==> config.mk <==
export PLATFORM = asap7
export DESIGN_NAME = param_sat_ctr
export DESIGN_NICKNAME = d
export VERILOG_FILES = /design/src/rtl/ctr_pkg.sv /design/src/rtl/ctr_next.sv /design/src/rtl/dff.sv /design/src/rtl/param_sat_ctr.sv
export SDC_FILE = /design/constraint.sdc
export NUM_CORES = 1
export LEC_CHECK = 0
export BUFFER_PORTS_ARGS = -buffer_cell BUFx3_ASAP7_75t_R
export CORE_UTILIZATION = 35
export CORNER = BC
export CTS_CLUSTER_SIZE = 25
export DETAILED_ROUTE_END_ITERATION = 8
export MAX_ROUTING_LAYER = M5
export SYNTH_ARGS = -nofsm -noshare
export SYNTH_HDL_FRONTEND = slang
export SYNTH_SLANG_ARGS = --single-unit
==> constraint.sdc <==
# times in ps, capacitances in fF
create_clock -name clk -period 330 [get_ports clk]
set_clock_uncertainty 10 [all_clocks]
set_input_delay 49.5 -clock clk [delete_from_list [all_inputs] [get_ports clk]]
set_output_delay 49.5 -clock clk [all_outputs]
set_load 2 [all_outputs]
==> src/rtl/ctr_pkg.sv <==
// Shared defaults and wrap-mode encoding for the parameterised saturating counter.
package ctr_pkg;

   localparam int unsigned CTR_WIDTH_DEF = 3;
   localparam int unsigned CTR_MAX_DEF   = 5;

   typedef enum logic {
      CTR_SAT  = 1'b0,
      CTR_WRAP = 1'b1
   } wrap_mode_e;

endpackage

==> src/rtl/ctr_next.sv <==
// Next-state logic for the counter: priority ctr_rst > load > en > hold.
module ctr_next
   import ctr_pkg::*;
#(
   parameter int unsigned WIDTH = CTR_WIDTH_DEF,
   parameter int unsigned MAX   = CTR_MAX_DEF,
   parameter bit          WRAP  = CTR_SAT
) (
   input  logic [WIDTH-1:0] cnt_i,
   input  logic             err_i,
   input  logic             ctr_rst_i,
   input  logic             load_i,
   input  logic [WIDTH-1:0] load_val_i,
   input  logic             en_i,
   input  logic             up_i,
   output logic [WIDTH-1:0] cnt_o,
   output logic             ovf_o,
   output logic             err_o
);

   localparam logic [WIDTH-1:0] MAX_W = WIDTH'(MAX);
   localparam wrap_mode_e       MODE  = wrap_mode_e'(WRAP);

   // Bounds are tested by equality before stepping, so MAX = 2^WIDTH-1 never carries out.
   always_comb begin
      cnt_o = cnt_i;
      ovf_o = 1'b0;
      err_o = err_i;
      if (ctr_rst_i) begin
         cnt_o = '0;
         err_o = 1'b0;
      end else if (load_i) begin
         if (load_val_i > MAX_W) begin
            err_o = 1'b1;
         end else begin
            cnt_o = load_val_i;
         end
      end else if (en_i) begin
         if (up_i) begin
            if (cnt_i == MAX_W) begin
               ovf_o = 1'b1;
               cnt_o = (MODE == CTR_WRAP) ? '0 : MAX_W;
            end else begin
               cnt_o = cnt_i + WIDTH'(1);
            end
         end else begin
            if (cnt_i == '0) begin
               ovf_o = 1'b1;
               cnt_o = (MODE == CTR_WRAP) ? MAX_W : '0;
            end else begin
               cnt_o = cnt_i - WIDTH'(1);
            end
         end
      end
   end

endmodule

==> src/rtl/dff.sv <==
// Single-bit register cell with asynchronous active-high clear.
module dff (
   input  logic clk,
   input  logic rst,
   input  logic d,
   output logic q
);

   always_ff @(posedge clk or posedge rst) begin
      if (rst) begin
         q <= 1'b0;
      end else begin
         q <= d;
      end
   end

endmodule

==> src/rtl/param_sat_ctr.sv <==
// Parameterised up/down counter with load, saturate-or-wrap bounds, overflow pulse and sticky load error.
module param_sat_ctr
   import ctr_pkg::*;
#(
   parameter int unsigned WIDTH = CTR_WIDTH_DEF,
   parameter int unsigned MAX   = CTR_MAX_DEF,
   parameter bit          WRAP  = CTR_SAT
) (
   input  logic             clk,
   input  logic             rst,
   input  logic             ctr_rst,
   input  logic             en,
   input  logic             up,
   input  logic             load,
   input  logic [WIDTH-1:0] load_val,
   output logic [WIDTH-1:0] out,
   output logic             at_max,
   output logic             at_zero,
   output logic             ovf,
   output logic             err
);

   localparam logic [WIDTH-1:0] MAX_W = WIDTH'(MAX);

   logic [WIDTH-1:0] cnt_q, cnt_d;
   logic             ovf_q, ovf_d;
   logic             err_q, err_d;

   ctr_next #(
      .WIDTH (WIDTH),
      .MAX   (MAX),
      .WRAP  (WRAP)
   ) u_next (
      .cnt_i      (cnt_q),
      .err_i      (err_q),
      .ctr_rst_i  (ctr_rst),
      .load_i     (load),
      .load_val_i (load_val),
      .en_i       (en),
      .up_i       (up),
      .cnt_o      (cnt_d),
      .ovf_o      (ovf_d),
      .err_o      (err_d)
   );

   for (genvar b = 0; b < WIDTH; b++) begin : g_cnt
      dff u_dff (
         .clk (clk),
         .rst (rst),
         .d   (cnt_d[b]),
         .q   (cnt_q[b])
      );
   end

   dff u_ovf (
      .clk (clk),
      .rst (rst),
      .d   (ovf_d),
      .q   (ovf_q)
   );

   dff u_err (
      .clk (clk),
      .rst (rst),
      .d   (err_d),
      .q   (err_q)
   );

   assign out     = cnt_q;
   assign ovf     = ovf_q;
   assign err     = err_q;
   assign at_max  = (cnt_q == MAX_W);
   assign at_zero = (cnt_q == '0);

endmodule

==> results of run 1 <==
through the flow:
step,instances,worst slack [ps]
global placement,94,155
detailed placement,94,155
global route,98,123
CTS,98,127
finish,98,125
floorplan,54,173
worst max-delay path: stages (launching register included):
cell and delay (ps):
DFFASRHQNx1 60, INVx2 20, AND3x1 22, BUFx3 15
per-layer routing:
metal | global-route usage, % | wire [um]
M4 | 1.05 | 6
M7 | - | 0
M6 | - | 0
M2 | 9.48 | 42
M3 | 7.94 | 55
M5 | 2.04 | 8
kinds of logic (layout without fill, tap and decap cells):
kind of cell / after synthesis / count (layout) / synth area share [%]
AOI/OAI and AO/OA: 15 / 15 / 26.0
xor gates and xnor gates: 1 / 1 / 2.84
buffers and inverters: 14 / 28 / 16.8
DFF: 5 / 5 / 30.7
and+or+nand+nor: 14 / 14 / 22.9
other: 1 / 5 / 0.709
area by class of cell:
type	instances	area [um^2]
Clock buffer	4	0.292
Fill cell	108	8.53
Inverter	9	0.525
Multi-Input combinational cell	30	3.19
Sequential cell	5	1.90
Tap cell	30	0.875
Tie cell	5	0.219
Timing Repair Buffer	15	1.31
path summary, 6_finish.rpt:
kind | end | slack (ps) | depth (start not counted)
setup / recovery | at_max | 125 | 3
hold / removal | g_cnt[0].u_dff.q | 16 | 2
setup reg to reg | g_cnt[1].u_dff.q | 158 | 4
hold reg to reg | u_err.q | 30 | 1
max in group asynchronous | u_err.q | 285 | 2
min in group clk | u_err.q | 20 | 2
sequential cells by signal (all words and copies together) (netlist names):
name	cells
g_cnt.u_dff.q	3
u_err.q	1
u_ovf.q	1
power by group:
part	switching (mW)	internal [mW]
logic	0.0109	0.0141
clock network	0.00943	0.0159
registers	0.00365	0.0171
total	0.0240	0.0470
cell usage in the layout, fill, tap and decap left out:
cell type / synthesis / routed
BUFx3: 0 / 15
INVx1: 6 / 6
AO21x1: 6 / 6
DFFASRHQNx1: 5 / 5
TIEHIx1: 1 / 5
BUFx2: 3 / 4
OA211x2: 3 / 3
AND3x1: 3 / 3
AND2x2: 3 / 3
AOI21x1: 2 / 2
INVx2: 2 / 2
OA21x2: 2 / 2
AND4x1: 2 / 2
NAND3x1: 1 / 1
INVx8: 1 / 1
OR4x2: 1 / 1
OR2x2: 1 / 1
AND4x2: 1 / 1
XNOR2x1: 1 / 1
OR5x1: 1 / 1
NAND2x1: 1 / 1
AO221x2: 1 / 1
AO22x1: 1 / 1
==> impl_metrics.json, run 1 <==
{
  "status": "finished clean",
  "viasPerCell": 4.93,
  "fmaxAchievable_mhz": 4890,
  "worstReg2RegStart": "g_cnt[0].u_dff.q",
  "min-delay-path-class": "input pin to async pin",
  "core_um2": 16.8,
  "h-tree-depth": 1,
  "syn_inst": 50,
  "diodes": 0,
  "grt_pass1_vias": 489,
  "path_max_fanout": 7,
  "hold-worst-slack_ps": 15.6,
  "dpl_cell_area_um2": 8.02,
  "setup_viol": 0,
  "synthTopCellsByArea": "DFFASRHQNx1, AO21x1, OA211x2, BUFx6f, AND2x2",
  "drt_iter0_markers": 33,
  "grt_pass1_wl_um": 200,
  "tns_ps": 0,
  "cp-end-kind": "output pin",
  "postCtsHoldBufs": 0,
  "gp_congestion": 0.476,
  "overflow": 0,
  "grt_start_max_net_pins": 9,
  "die_w_um": 6.20,
  "critical_path_arrival_ps": 145,
  "cts_root_buf": "BUFx2",
  "finalHoldViolCount": 0,
  "yosysWarningCount": 1,
  "clockBufferDepth": 2,
  "routed_wl_um": 112,
  "design_area_um2": 8.31,
  "yosys-top-cells-count": "AO21x1, INVx1, DFFASRHQNx1",
  "crit_required_ps": 271,
  "numCtsBuffers": 3,
  "final_max_slew_viol_count": 0,
  "port_buffers": 15,
  "firstDrtPassIters": 3,
  "rsz0062_at_grt": "no",
  "synth_cell_types": 23,
  "drive_gt1_share_pct": 50.0,
  "initial_core_util_pct": 36.6,
  "ctsResizeCount": 0,
  "finish.utilization_pct": 49.4,
  "yosysSeqAreaShare_pct": 30.7,
  "synth.avg_cell_area_um2": 0.123,
  "area_growth_pct": 34.8,
  "power.density_nw_per_um2": 8550,
  "clock-sinks": 5,
  "critPathKind": "flip-flop to output pin",
  "die_area_um2": 38.4,
  "yosysTopAreaCell": "DFFASRHQNx1",
  "vias": 483,
  "ys_seq_elements": 5,
  "cts_tree": "done",
  "cts_setup_buffers": 0,
  "max_slew.worst_pin.slew_ps": 75.1,
  "maxCapViolCount": 0,
  "detailed_place_hpwl_um": 96.9,
  "detail-route-antenna-nets": 0,
  "critPathLaunch": "g_cnt[0].u_dff.q",
  "num-nets-final": 78,
  "power_uw": 71.0,
  "synth_top_area_share_pct": 30.7,
  "peakVddDrop_mv": 1.96,
  "period_share_pct": 62.0,
  "fp-row-count": 15,
  "synth-main-ff-cell": "DFFASRHQNx1",
  "startpoint_type": "flip-flop",
  "finalCriticalPeriod_ps": 205,
  "drc": 0,
  "die_y_um": 6.20,
  "cts.clk_slew.worst_paths_ps": 9,
  "gr-usage-all-layers_pct": 5.44,
  "clock_latency_ps": 26,
  "avgRoutedWirePerCell_um": 1.14,
  "pin_count": 16,
  "p_leak_nw": 4.33,
  "synth_area_um2": 6.17,
  "slew_headroom_pct": 76.5,
  "ys_async_sr_fraction_pct": 100
}
Power figures use the tool's default switching activity.
==> inputs of run 2 (changes only) <==
--- a/config.mk
+++ b/config.mk
@@ -5,6 +5,7 @@
 export SDC_FILE = /design/constraint.sdc
 export NUM_CORES = 1
 export LEC_CHECK = 0
+export ABC_AREA = 1
 export BUFFER_PORTS_ARGS = -buffer_cell BUFx3_ASAP7_75t_R
 export CORE_UTILIZATION = 35
 export CORNER = BC
==> constraint.sdc (replaced) <==
# times in ps, capacitances in fF
create_clock -name clk -period 170 [get_ports clk]
set_clock_uncertainty 10 [all_clocks]
set_input_delay 25.5 -clock clk [delete_from_list [all_inputs] [get_ports clk]]
set_output_delay 25.5 -clock clk [all_outputs]
set_load 2 [all_outputs]
==> impl_metrics.json, run 2 <==
{
  "status": "finished clean",
  "min-delay-path-class": "input pin to async pin",
  "grt_start_max_net_pins": 6,
  "yosysMostFrequentCell": "OAI21x1",
  "syn_inst": 59,
  "core_um2": 19.4,
  "diodes": 0,
  "die_y_um": 6.54,
  "p_int_uw": 100,
  "drt_iter0_markers": 12,
  "finalHoldViolCount": 0,
  "die_area_um2": 42.8,
  "viasPerCell": 4.44,
  "fin_ws_ps": 2.96,
  "slew_headroom_pct": 86.2,
  "area_growth_pct": 43.8,
  "pin_count": 16,
  "swShare_pct": 39.4,
  "peakVddDrop_mv": 4.42,
  "h-tree-depth": 1,
  "reg2reg_to": "g_cnt[1].u_dff.q",
  "avgRoutedWirePerCell_um": 1.11,
  "hold-worst-slack_ps": 3.60,
  "power.density_nw_per_um2": 15900,
  "startpoint_type": "flip-flop",
  "finalCriticalPeriod_ps": 167,
  "synth-main-ff-cell": "DFFASRHQNx1",
  "setup_viol": 0,
  "combPwrFrac_pct": 48.3,
  "crit_required_ps": 135,
  "dr_wl_m4_um": 3,
  "port_buffers": 15,
  "synth_cell_types": 24,
  "gp_congestion": 0.479,
  "ys_seq_elements": 5,
  "finish.utilization_pct": 53.6,
  "power_frac_seq_pct": 21.6,
  "synth_area_um2": 7.22,
  "mostFrequentLayoutCells": "BUFx3, OAI21x1, NAND2x1, INVx1, BUFx2",
  "drc": 0,
  "period_share_pct": 98.3,
  "reg2reg_setup_slack_ps": 19,
  "path_max_fanout": 5,
  "vias": 528,
  "layout_commonest_cell": "BUFx3",
  "switching_power_uw": 65.2,
  "ys_async_sr_fraction_pct": 100,
  "power_frac_clock_pct": 30.1,
  "num-nets-final": 97,
  "clockBufferDepth": 2,
  "synthTopCellsByArea": "DFFASRHQNx1, OAI21x1, NAND2x1, NAND2x2, NOR2x1",
  "gr-usage-all-layers_pct": 5.45,
  "die_w_um": 6.54,
  "cts_root_buf": "BUFx2",
  "fmaxAchievable_mhz": 5990,
  "critical_path_arrival_ps": 132,
  "fp-row-count": 16,
  "initial_core_util_pct": 37.3,
  "detailed_place_hpwl_um": 113,
  "post-place-ws_ps": 14.6,
  "worstReg2RegStart": "g_cnt[0].u_dff.q",
  "yosysTopAreaCell": "DFFASRHQNx1",
  "m2_length_um": 54,
  "final_max_slew_viol_count": 0,
  "grt_pass1_vias": 529,
  "numCtsBuffers": 3,
  "top_register": "g_cnt.u_dff.q",
  "grt_pass1_wl_um": 223,
  "maxCapViolCount": 0,
  "cts_tree": "done",
  "cp-end-kind": "output pin",
  "detail-route-antenna-nets": 0,
  "p_leak_nw": 5.87,
  "reg.largest.list": "g_cnt.u_dff.q: 3 flops, u_err.q: 1 flops, u_ovf.q: 1 flops",
  "largest_reg_flops": 3,
  "rsz0062_at_grt": "yes",
  "yosysWarningCount": 1,
  "reg2reg_depth": 7,
  "drive_gt1_share_pct": 48.3,
  "yosysSeqAreaShare_pct": 26.3,
  "cts.clk_slew.worst_paths_ps": 9,
  "firstDrtPassIters": 2,
  "overflow": 0,
  "synth.avg_cell_area_um2": 0.122,
  "clock-sinks": 5,
  "synth_top_area_share_pct": 26.3,
  "routed_wl_um": 132,
  "m3_length_um": 63,
  "tns_ps": 0,
  "max_slew.worst_pin.slew_ps": 44.1,
  "critPathKind": "flip-flop to output pin",
  "yosys-top-cells-count": "OAI21x1, NAND2x1, INVx1",
  "clock_latency_ps": 26
}
run 2: what timing repair did:
action | in CTS | in global routing
pin swaps | 0 | 1
gates resized for setup | 0 | 0
endpoints found under the hold margin | 5 | 1
setup buffers | 3 | 3
setup endpoints to repair | 2 | 2
hold buffers | 1 | 1
run 2: routing by layer:
layer / share of wire (%) / vias up / track usage, %
M3: 48 / 21 / 7.84
M7: 0 / - / -
M5: 7.6 / 0 / 2.56
M1: - / 233 / -
M2: 41 / 261 / 9.13
M6: 0 / 0 / -
M4: 2.3 / 13 / 1.00
run 2: worst max-delay path: stages (launching register included):
cell,delay (ps)
DFFASRHQNx1,50
INVx4,13
NAND2x2,16
NOR2x2,10
BUFx3,15
run 2: area by class of cell:
class / count / area, um^2
fill: 117 / 8.98
multi-input combinational: 39 / 4.34
sequential: 5 / 1.90
clock buffer: 4 / 0.292
timing repair buffer: 25 / 2.22
inverter: 9 / 0.481
tap: 32 / 0.933
tie: 5 / 0.219
run 2: how the worst max path moves through the flow:
stage               slack (ps)               end  depth (start not counted)              from
floorplan                   17           u_ovf.q                          6  g_cnt[2].u_dff.q
global placement            15  g_cnt[1].u_dff.q                          6  g_cnt[1].u_dff.q
detailed placement          15  g_cnt[1].u_dff.q                          6  g_cnt[1].u_dff.q
CTS                          3            at_max                          4  g_cnt[2].u_dff.q
global route              -0.3           at_zero                          4  g_cnt[0].u_dff.q
finish                       3            at_max                          4  g_cnt[2].u_dff.q
run 2: cell families (layout without fill, tap and decap cells):
family                 Yosys count  count (layout)  synth area share (%)
buffers and inverters           14              38                  12.9
other                            1               5                 0.606
and+or+nand+nor                 23              23                  34.1
DFF                              5               5                  26.3
AOI/OAI and AO/OA               16              16                  26.1
run 2: stage by stage:
stage | total power, mW | cells | cell area, um^2
global route | 0.171 | 119 | 10.4
global placement | 0.105 | 107 | 9.36
floorplan | 0.0897 | 63 | 7.39
detailed placement | 0.105 | 107 | 9.36
CTS | 0.161 | 115 | 10.0
finish | 0.165 | 119 | 10.4
run 2: power groups by stage:
stage / combinational [mW] / clock, mW / sequential (mW)
after floorplan: 0.0514 / 0 / 0.0383
after global placement: 0.0652 / 0 / 0.0399
after detailed placement: 0.0653 / 0 / 0.0400
after CTS: 0.0754 / 0.0500 / 0.0356
after global routing: 0.0832 / 0.0521 / 0.0358
final: 0.0799 / 0.0499 / 0.0357
==> inputs of run 3 (changes only) <==
--- a/config.mk
+++ b/config.mk
@@ -12,6 +12,7 @@
 export CTS_CLUSTER_SIZE = 25
 export DETAILED_ROUTE_END_ITERATION = 8
 export MAX_ROUTING_LAYER = M5
+export PLACE_DENSITY = 0.61
 export SYNTH_ARGS = -nofsm -noshare
 export SYNTH_HDL_FRONTEND = slang
 export SYNTH_SLANG_ARGS = --single-unit
==> impl_metrics.json, run 3 (synthesized netlist as in run 2, its figures left out) <==
{
  "top_register": "g_cnt.u_dff.q",
  "die_y_um": 6.54,
  "mostFrequentLayoutCells": "BUFx3, OAI21x1, NAND2x1, INVx1, BUFx2",
  "period_share_pct": 97.2,
  "critPathLaunch": "g_cnt[1].u_dff.q",
  "cts_tree": "done",
  "die_area_um2": 42.8,
  "area_growth_pct": 47.5,
  "final_max_slew_viol_count": 0,
  "reg2reg_to": "g_cnt[1].u_dff.q",
  "grt_start_max_net_pins": 6,
  "port_buffers": 15,
  "firstDrtPassIters": 1,
  "tns_ps": 0,
  "num-nets-final": 100,
  "largest_reg_flops": 3,
  "critPathKind": "flip-flop to output pin",
  "cp-end-kind": "output pin",
  "vias": 601,
  "avgRoutedWirePerCell_um": 1.15,
  "core_um2": 19.4,
  "initial_core_util_pct": 37.3,
  "m3_length_um": 66,
  "finalCriticalPeriod_ps": 165,
  "final_cells": 122,
  "clock_latency_ps": 26,
  "numCtsBuffers": 3,
  "combPwrFrac_pct": 49.2,
  "swShare_pct": 39.1,
  "clockBufferDepth": 2,
  "slew_headroom_pct": 85.6,
  "diodes": 0,
  "p_int_uw": 104,
  "detailed_place_hpwl_um": 113,
  "max_slew.worst_pin.slew_ps": 46.1,
  "status": "finished clean",
  "drc": 0,
  "m2_length_um": 55,
  "switching_power_uw": 66.5,
  "drive_gt1_share_pct": 50.0,
  "power_frac_seq_pct": 21.6,
  "gr-usage-all-layers_pct": 5.50,
  "routed_wl_um": 140,
  "dp.cells": 107,
  "detail-route-antenna-nets": 0,
  "startpoint_type": "flip-flop",
  "gp_congestion": 0.478,
  "critical_path_arrival_ps": 130,
  "cts_root_buf": "BUFx2",
  "reg.largest.list": "g_cnt.u_dff.q: 3 flops, u_err.q: 1 flops, u_ovf.q: 1 flops",
  "peakVddDrop_mv": 4.26,
  "layout_commonest_cell": "BUFx3",
  "finalHoldViolCount": 0,
  "grt_pass1_wl_um": 221,
  "overflow": 0,
  "dr_wl_m4_um": 5,
  "pin_count": 16,
  "min-delay-path-class": "input pin to async pin",
  "fp-row-count": 16,
  "viasPerCell": 4.93,
  "cts.clk_slew.worst_paths_ps": 10,
  "path_max_fanout": 4,
  "power_frac_clock_pct": 29.2,
  "drt_iter0_markers": 0,
  "ctsResizeCount": 0,
  "die_w_um": 6.54,
  "p_leak_nw": 6.09,
  "grt_pass1_vias": 547,
  "crit_required_ps": 135,
  "setup_viol": 0,
  "clock-sinks": 5,
  "worstReg2RegStart": "g_cnt[0].u_dff.q",
  "rsz0062_at_grt": "no",
  "power.density_nw_per_um2": 16000,
  "fmaxAchievable_mhz": 6050,
  "maxCapViolCount": 0,
  "h-tree-depth": 1,
  "critPathCapture": "at_zero",
  "reg2reg_depth": 7,
  "reg2reg_setup_slack_ps": 10
}
==> run 3: worst min path at each step <==
| stage | from | endpoint | slack [ps] | depth (start not counted) |
|---|---|---|---|---|
| floorplan | rst | g_cnt[0].u_dff.q | 13 | 1 |
| global route | rst | u_err.q | 3 | 3 |
| global placement | rst | u_err.q | 23 | 2 |
| finish | rst | u_err.q | 3 | 3 |
| detailed placement | rst | u_err.q | 23 | 2 |
| CTS | en | u_ovf.q | 0.2 | 2 |
==> run 3: critical path, stage by stage (launching register included) <==
cell and delay [ps]:
DFFASRHQNx1 41, BUFx6f 18, NAND2x2 14, NOR2x2 12, BUFx3 16
==> run 3: power by group through the flow <==
| stage | Combinational (mW) | Clock (mW) | Sequential (mW) |
|---|---|---|---|
| after floorplan | 0.0514 | 0 | 0.0383 |
| final | 0.0837 | 0.0497 | 0.0366 |
| after global routing | 0.0867 | 0.0529 | 0.0368 |
| after global placement | 0.0652 | 0 | 0.0400 |
| after detailed placement | 0.0653 | 0 | 0.0399 |
| after CTS | 0.0728 | 0.0501 | 0.0367 |
==> run 3: per-stage QoR <==
| stage | power, mW | utilization (%) | hold slack, ps | instance area, um^2 | setup WS [ps] |
|---|---|---|---|---|---|
| finish | 0.170 | 55.0 | 3.32 | 10.6 | 4.79 |
| global route | 0.176 | 55.0 | 3.32 | 10.6 | 0.0657 |
| CTS | 0.160 | 51.4 | 0.175 | 9.96 | 2.47 |
| detailed placement | 0.105 | 48.3 | 23.4 | 9.36 | 14.3 |
| global placement | 0.105 | 48.3 | 23.5 | 9.36 | 14.6 |
| floorplan | 0.0897 | - | 13.3 | 7.39 | 17.3 |
==> run 3: routing by layer <==
layer  track usage, %  part of all wire, %  up-vias
M3               8.07                   47       30
M1                  -                    -      239
M2               8.44                   39      319
M4              0.900                  3.6       13
M5               3.38                  8.6        0
M7                  -                    0        -
M6                  -                    0        0
==> run 3: timing repair <==
action,4_1_cts,5_1_grt
cloned,0,0
setup endpoints to repair,2,2
endpoints found under the hold margin,5,1
setup buffers,2,7
hold buffers,1,1
pin swaps,0,1
==> run 3: final cells by class <==
class / count / area [um^2]
fill: 129 / 8.72
multi-input combinational: 39 / 4.34
timing repair buffer: 28 / 2.48
sequential: 5 / 1.90
tap: 32 / 0.933
inverter: 9 / 0.481
clock buffer: 4 / 0.292
tie: 5 / 0.219
